**src/rtl/commutator.sv**
```systemverilog
// Registered rotating crossbar: lane k takes inputs[(control + k) mod N_IN] when its enable is set.
// Reset is synchronous and active-low. Outputs are driven directly from flops.
module commutator #(
  parameter int N_IN  = 8,
  parameter int N_OUT = 3,
  parameter int SEL_W = 3
) (
  input  logic             clk,
  input  logic             rst_n,
  input  logic [SEL_W-1:0] control,
  input  logic [N_OUT-1:0] lane_en,
  input  logic [N_IN-1:0]  inputs,
  output logic [N_OUT-1:0] outputs
);

  logic [N_OUT-1:0][SEL_W-1:0] idx_s;
  logic [N_OUT-1:0]            outputs_d;
  logic [N_OUT-1:0]            outputs_q;

  // Per-lane source index; the SEL_W-bit sum drops the carry, so the rotation wraps modulo N_IN.
  always_comb begin
    idx_s = '0;
    for (int k = 0; k < N_OUT; k++) begin
      idx_s[k] = control + SEL_W'(k);
    end
  end

  // Next lane values: a lane loads its selected source when enabled and holds otherwise.
  always_comb begin
    outputs_d = outputs_q;
    for (int k = 0; k < N_OUT; k++) begin
      if (lane_en[k]) begin
        outputs_d[k] = inputs[idx_s[k]];
      end else begin
        outputs_d[k] = outputs_q[k];
      end
    end
  end

  // Lane registers; reset clears every lane and takes priority over the enables.
  always_ff @(posedge clk) begin
    if (!rst_n) begin
      outputs_q <= '0;
    end else begin
      outputs_q <= outputs_d;
    end
  end

  assign outputs = outputs_q;

endmodule

```
**config.mk**
```make
export PLATFORM = ihp-sg13g2
export DESIGN_NAME = commutator
export DESIGN_NICKNAME = d
export VERILOG_FILES = /design/src/rtl/commutator.sv
export SDC_FILE = /design/constraint.sdc
export NUM_CORES = 1
export LEC_CHECK = 0
export ABC_AREA = 1
export BUFFER_PORTS_ARGS = -buffer_cell sg13g2_buf_2
export CAP_MARGIN = 20
export CELL_PAD_IN_SITES_DETAIL_PLACEMENT = 1
export CELL_PAD_IN_SITES_GLOBAL_PLACEMENT = 2
export CORE_AREA = 20 20 83 86
export CTS_CLUSTER_SIZE = 8
export DETAILED_ROUTE_END_ITERATION = 12
export DIE_AREA = 0 0 103 106
export PLACE_DENSITY = 0.55
export SYNTH_ARGS = -nofsm -noshare
export SYNTH_HDL_FRONTEND = slang
export SYNTH_SLANG_ARGS = --single-unit
```
**constraint.sdc**
```tcl
create_clock -name clk -period 0.8 [get_ports clk]
set_clock_uncertainty 0.05 [all_clocks]
set_input_delay 0.04 -clock clk [delete_from_list [all_inputs] [get_ports clk]]
set_output_delay 0.04 -clock clk [all_outputs]
set_load 0.01 [all_outputs]
```
# == Word-level counts from Yosys, hierarchy flattened ==
# Cells that the tools add are included.
# word_totals
ff_bits,3
in_bits,16
out_inout_bits,3
wordCells,14
# classes
addsub,2
order_cmp,3
muxes,6
# ops
cell,n
"3-bit by 4-bit < comparator with 1-bit output, second input constant",3
1-bit binary-select mux with 3-bit select,3
"3-bit by 1-bit adder with 3-bit output, second input constant",1
"3-bit by 2-bit adder with 3-bit output, second input constant",1
1-bit 2-to-1 mux,3

# == Depth between registers and ports, before layout ==
# depth
ltp_word,3
ltp_mapped,8
ltp_nobuf,7

# == Least setup slack after synthesis ==
# Ideal clock, no wire load.
# synth_path
path_kind,input-to-reg
from,input port control[0]
to,register outputs_q[0] (netlist: outputs[0])
setup_time_ps,120
t_arrival_ps,400
required_time_ps,630
slack_ps,230
cell_stages,8
n_path_buf,1
path_cell_list,buf_16 > inv_8 > nand2_2 > nand3_1 > nand3_1 > nand2_1 > nor2b_1 > nor2_1
# synth_via
elab_chain_cells,2
# synth_rtl
item,line,rtl
from (decl),10,"input logic [SEL_W-1:0] control,"
1-bit binary-select mux with 3-bit select,33,outputs_d[k] = inputs[idx_s[k]];
1-bit 2-to-1 mux (implied by the code),33,
to (signal assigned),45,outputs_q <= outputs_d;
to (decl),18,logic [N_OUT-1:0] outputs_q;
# No other way between the ends. The select of a mux whose other input is x is not followed.
# A chain may end at the register's enable or synchronous reset.

==> summary.txt <==
Logic synthesis
  • Synth top area share: 23.3%
  • Xor/xnor share of the synthesized area: 0%
  • Synth area leader: dfrbpq_1
  • Syn Area/Cell: around 11 um^2
  • Number of synthesized register bits: 3
  • Largest family of logic cells by synthesized area: simple AND/OR/NAND/NOR gates
  • Multiplexer share of the synthesized area: 0%
  • Sequential fraction of the synthesis area: a little under a quarter
  • Netlist cell types: 13
  • Top post-synthesis cells by area: dfrbpq_1 23%, nand3_1 20%, nand2_1 16%
  • Complex-gate fraction of the synthesized area: between 7 and 8%
  • Synth Warn #: 1
  • Syn Std Cell Area: 630 um^2
  • Synthesized instance count: 57
  • Area share of and/or/nand/nor cells after synthesis: approximately 52%

Pwr
  • Comb power frac: between 20% and 30%
  • Pint: between 0.3 and 0.4 mW
  • Switching share of power: around a quarter
  • Clock share of power: between 20% and 30%
  • Max VDD drop: 3340 uV
  • Switching Power: approximately 0.11 mW
  • Total chip power: about 0.46 mW
  • Static Leak: 178 nW
  • Pwr/cell area: approximately 550 nW/um^2
  • Sequential Power Share: 47.6%

Placed design
  • Gpl congestion: approximately 0.45
  • PortBufs: 18
  • DP Area: 795 um^2
  • Post-DP HPWL: approximately 1500 um
  • Placed Cells: 78

Timing
  • Total Neg Setup Slack: 0 ns
  • Final period utilization: between 70% and 80%
  • Relative slew margins: roughly 96%
  • Final setup viols: 0
  • RSZ-0062 raised after global routing: no
  • Pins over their fanout limit: 0
  • Fmax: around 1600 MHz
  • Worst Tran Pin Value: just over 0.1 ns
  • Endpoints failing hold: 0
  • Final slew viol count: 0
  • Min cycle time layout: between 0.6 and 0.7 ns

Global routing
  • Largest net degree at the start of global routing: 8
  • First-pass GRT wire length: 2710 um
  • Overflow after GRT: 0
  • Metal2 usage: around 7.3%
  • Gr busiest metal: Metal2
  • Grt Metal4 use: 0%
  • Initial antenna violation count: 0
  • Metal3 usage: 2.73%
  • Vias in the first global route: between 400 and 500
  • Total GRT Usage: 2.33%

Cells and area
  • Util after Layout: between 20 and 25%
  • Share of cells above drive strength 1: between 30 and 40%
  • Final Instance Area: approximately 840 um^2
  • Finished Layout Cells: slightly above 80
  • Antenna diodes: 0
  • Final nets: 100
  • Most frequent cells in the layout: 22 x buf_2, 14 x nand2_1, 14 x nand3_1, 8 x inv_1
  • Max reg flops: 3
  • Commonest non-fill, non-tap cell in the layout: buf_2
  • Area grow syn2layout: 34.0%

Die
  • Starting density of the core: 16.7%
  • Core region area: about 3800 um^2
  • Die ar.: ~11000 um^2
  • DIE WIDTH: approximately 100 um
  • DIE HEIGHT: 106 um
  • Row cnt: 16
  • Io pins: 19
  • Tap cells: 0

Worst setup path
  • Buf/Inv on CP: 2
  • Capturing point of the worst reg2reg path: outputs[0]
  • Worst-path cell chain: dlygate4sd3_1 -> buf_2 -> o21ai_1 -> a21oi_1
  • Reg2Reg Depth: 2
  • CP endpoint kind: flip-flop
  • Crit path kind: in -> reg
  • R2r setup slk: a little over 0.3 ns
  • CP max FO: 2
  • Critical Path Slowest Stage Cell: dlygate4sd3_1
  • Critical R2R Launch: outputs[0]
  • CP top delay family: buffers and inverters
  • CP required: 0.76 ns
  • WP data arrival: roughly 0.60 ns
  • CP Depth: 4
  • CP max stage delay: around 0.36 ns
  • CP Launch Type: input port

Worst hold path
  • WHS Path Cells: 3
  • Worst Min Path Start: rst_n
  • Worst hold path type: in -> reg
  • Worst Hold Path EP: outputs[1]

Route
  • Routed Antenna Nets: 0
  • Routed WL per cell: 20.1 um
  • DR vias: around 390
  • Initial detailed-routing violation count: 9
  • Routed WL: 1670 um
  • DR vias/cell: 4.67
  • First-pass DRT Iterations: 3
  • Residual DRC: 0

CTS
  • CTS tree: done
  • Clk root buf: buf_2
  • Clock Latency Late Sink: 0.13 ns
  • Postcts setup bufs: 0
  • Max clock buf depth: 2
  • Clock Sinks: 3
  • CTS clk-pin slew, worst paths: 0.03 ns
  • CTS Buf Count: 3
  • H-tree depth: 1

Run
  • Max Cap Viol: 0

Outcome
  • Outcome: complete, no violations
[timing repair]
item	4_1_cts	5_1_grt
hold endpoints to repair	1	0
hold buffers	1	0
gates resized for setup	0	0
[worst reg2reg max path, stage delays in order (launching register included)]
cell and delay, ns:
dfrbpq_1 0.18, o21ai_1 0.10, nor2_1 0.05
[per-stage QoR]
step	hold WS, ns	setup WS (ns)
floorplan	0.0651	0.230
global placement	0.134	0.0433
detailed placement	0.139	0.0465
CTS	0.0307	0.161
global route	0.0261	0.127
finish	0.0316	0.160
[worst max path at each step]
stage / start / endpoint
floorplan: control[0] / outputs[0]
global placement: control[2] / outputs[0]
detailed placement: control[0] / outputs[0]
CTS: lane_en[1] / outputs[1]
global route: control[0] / outputs[0]
finish: lane_en[1] / outputs[1]
[cell families (layout without fill, tap and decap cells)]
logic type | count (synthesis) | count (layout)
AND/OR/NAND/NOR | 39 | 39
buffers and inverters | 9 | 33
AO/OA/AOI/OAI | 5 | 5
flip-flops | 3 | 3
other | 1 | 3
[layout make-up]
cell class	instances	area (um^2)
clock buffer	3	27.2
sequential	3	147
fill	311	2930
tie	3	21.8
multi-input combinational	44	374
timing repair buffer	21	212
inverter	8	56.2
clock inverter	1	5.44
[power by group through the flow]
stage | registers, mW | clock network (mW) | logic (mW)
3_3_place_gp | 0.221 | 0 | 0.121
3_5_place_dp | 0.221 | 0 | 0.120
2_1_floorplan | 0.223 | 0 | 0.0661
6_report | 0.220 | 0.121 | 0.121
5_1_grt | 0.220 | 0.140 | 0.137
4_1_cts | 0.220 | 0.126 | 0.124
[metal layers]
layer   wire (um)  vias to the layer above
Metal5          0                        -
Metal4          0                        0
Metal3        523                        0
Metal2       1140                      157
Metal1          -                      231
[cell usage after synthesis]
library cell  number
a21oi_1            2
buf_16             1
dfrbpq_1           3
inv_1              7
inv_8              1
nand2_1           14
nand2_2            3
nand2b_1           2
nand3_1           14
nor2_1             3
nor2b_1            3
o21ai_1            3
tiehi              1
Note: power is estimated with default switching activity, not from simulation.
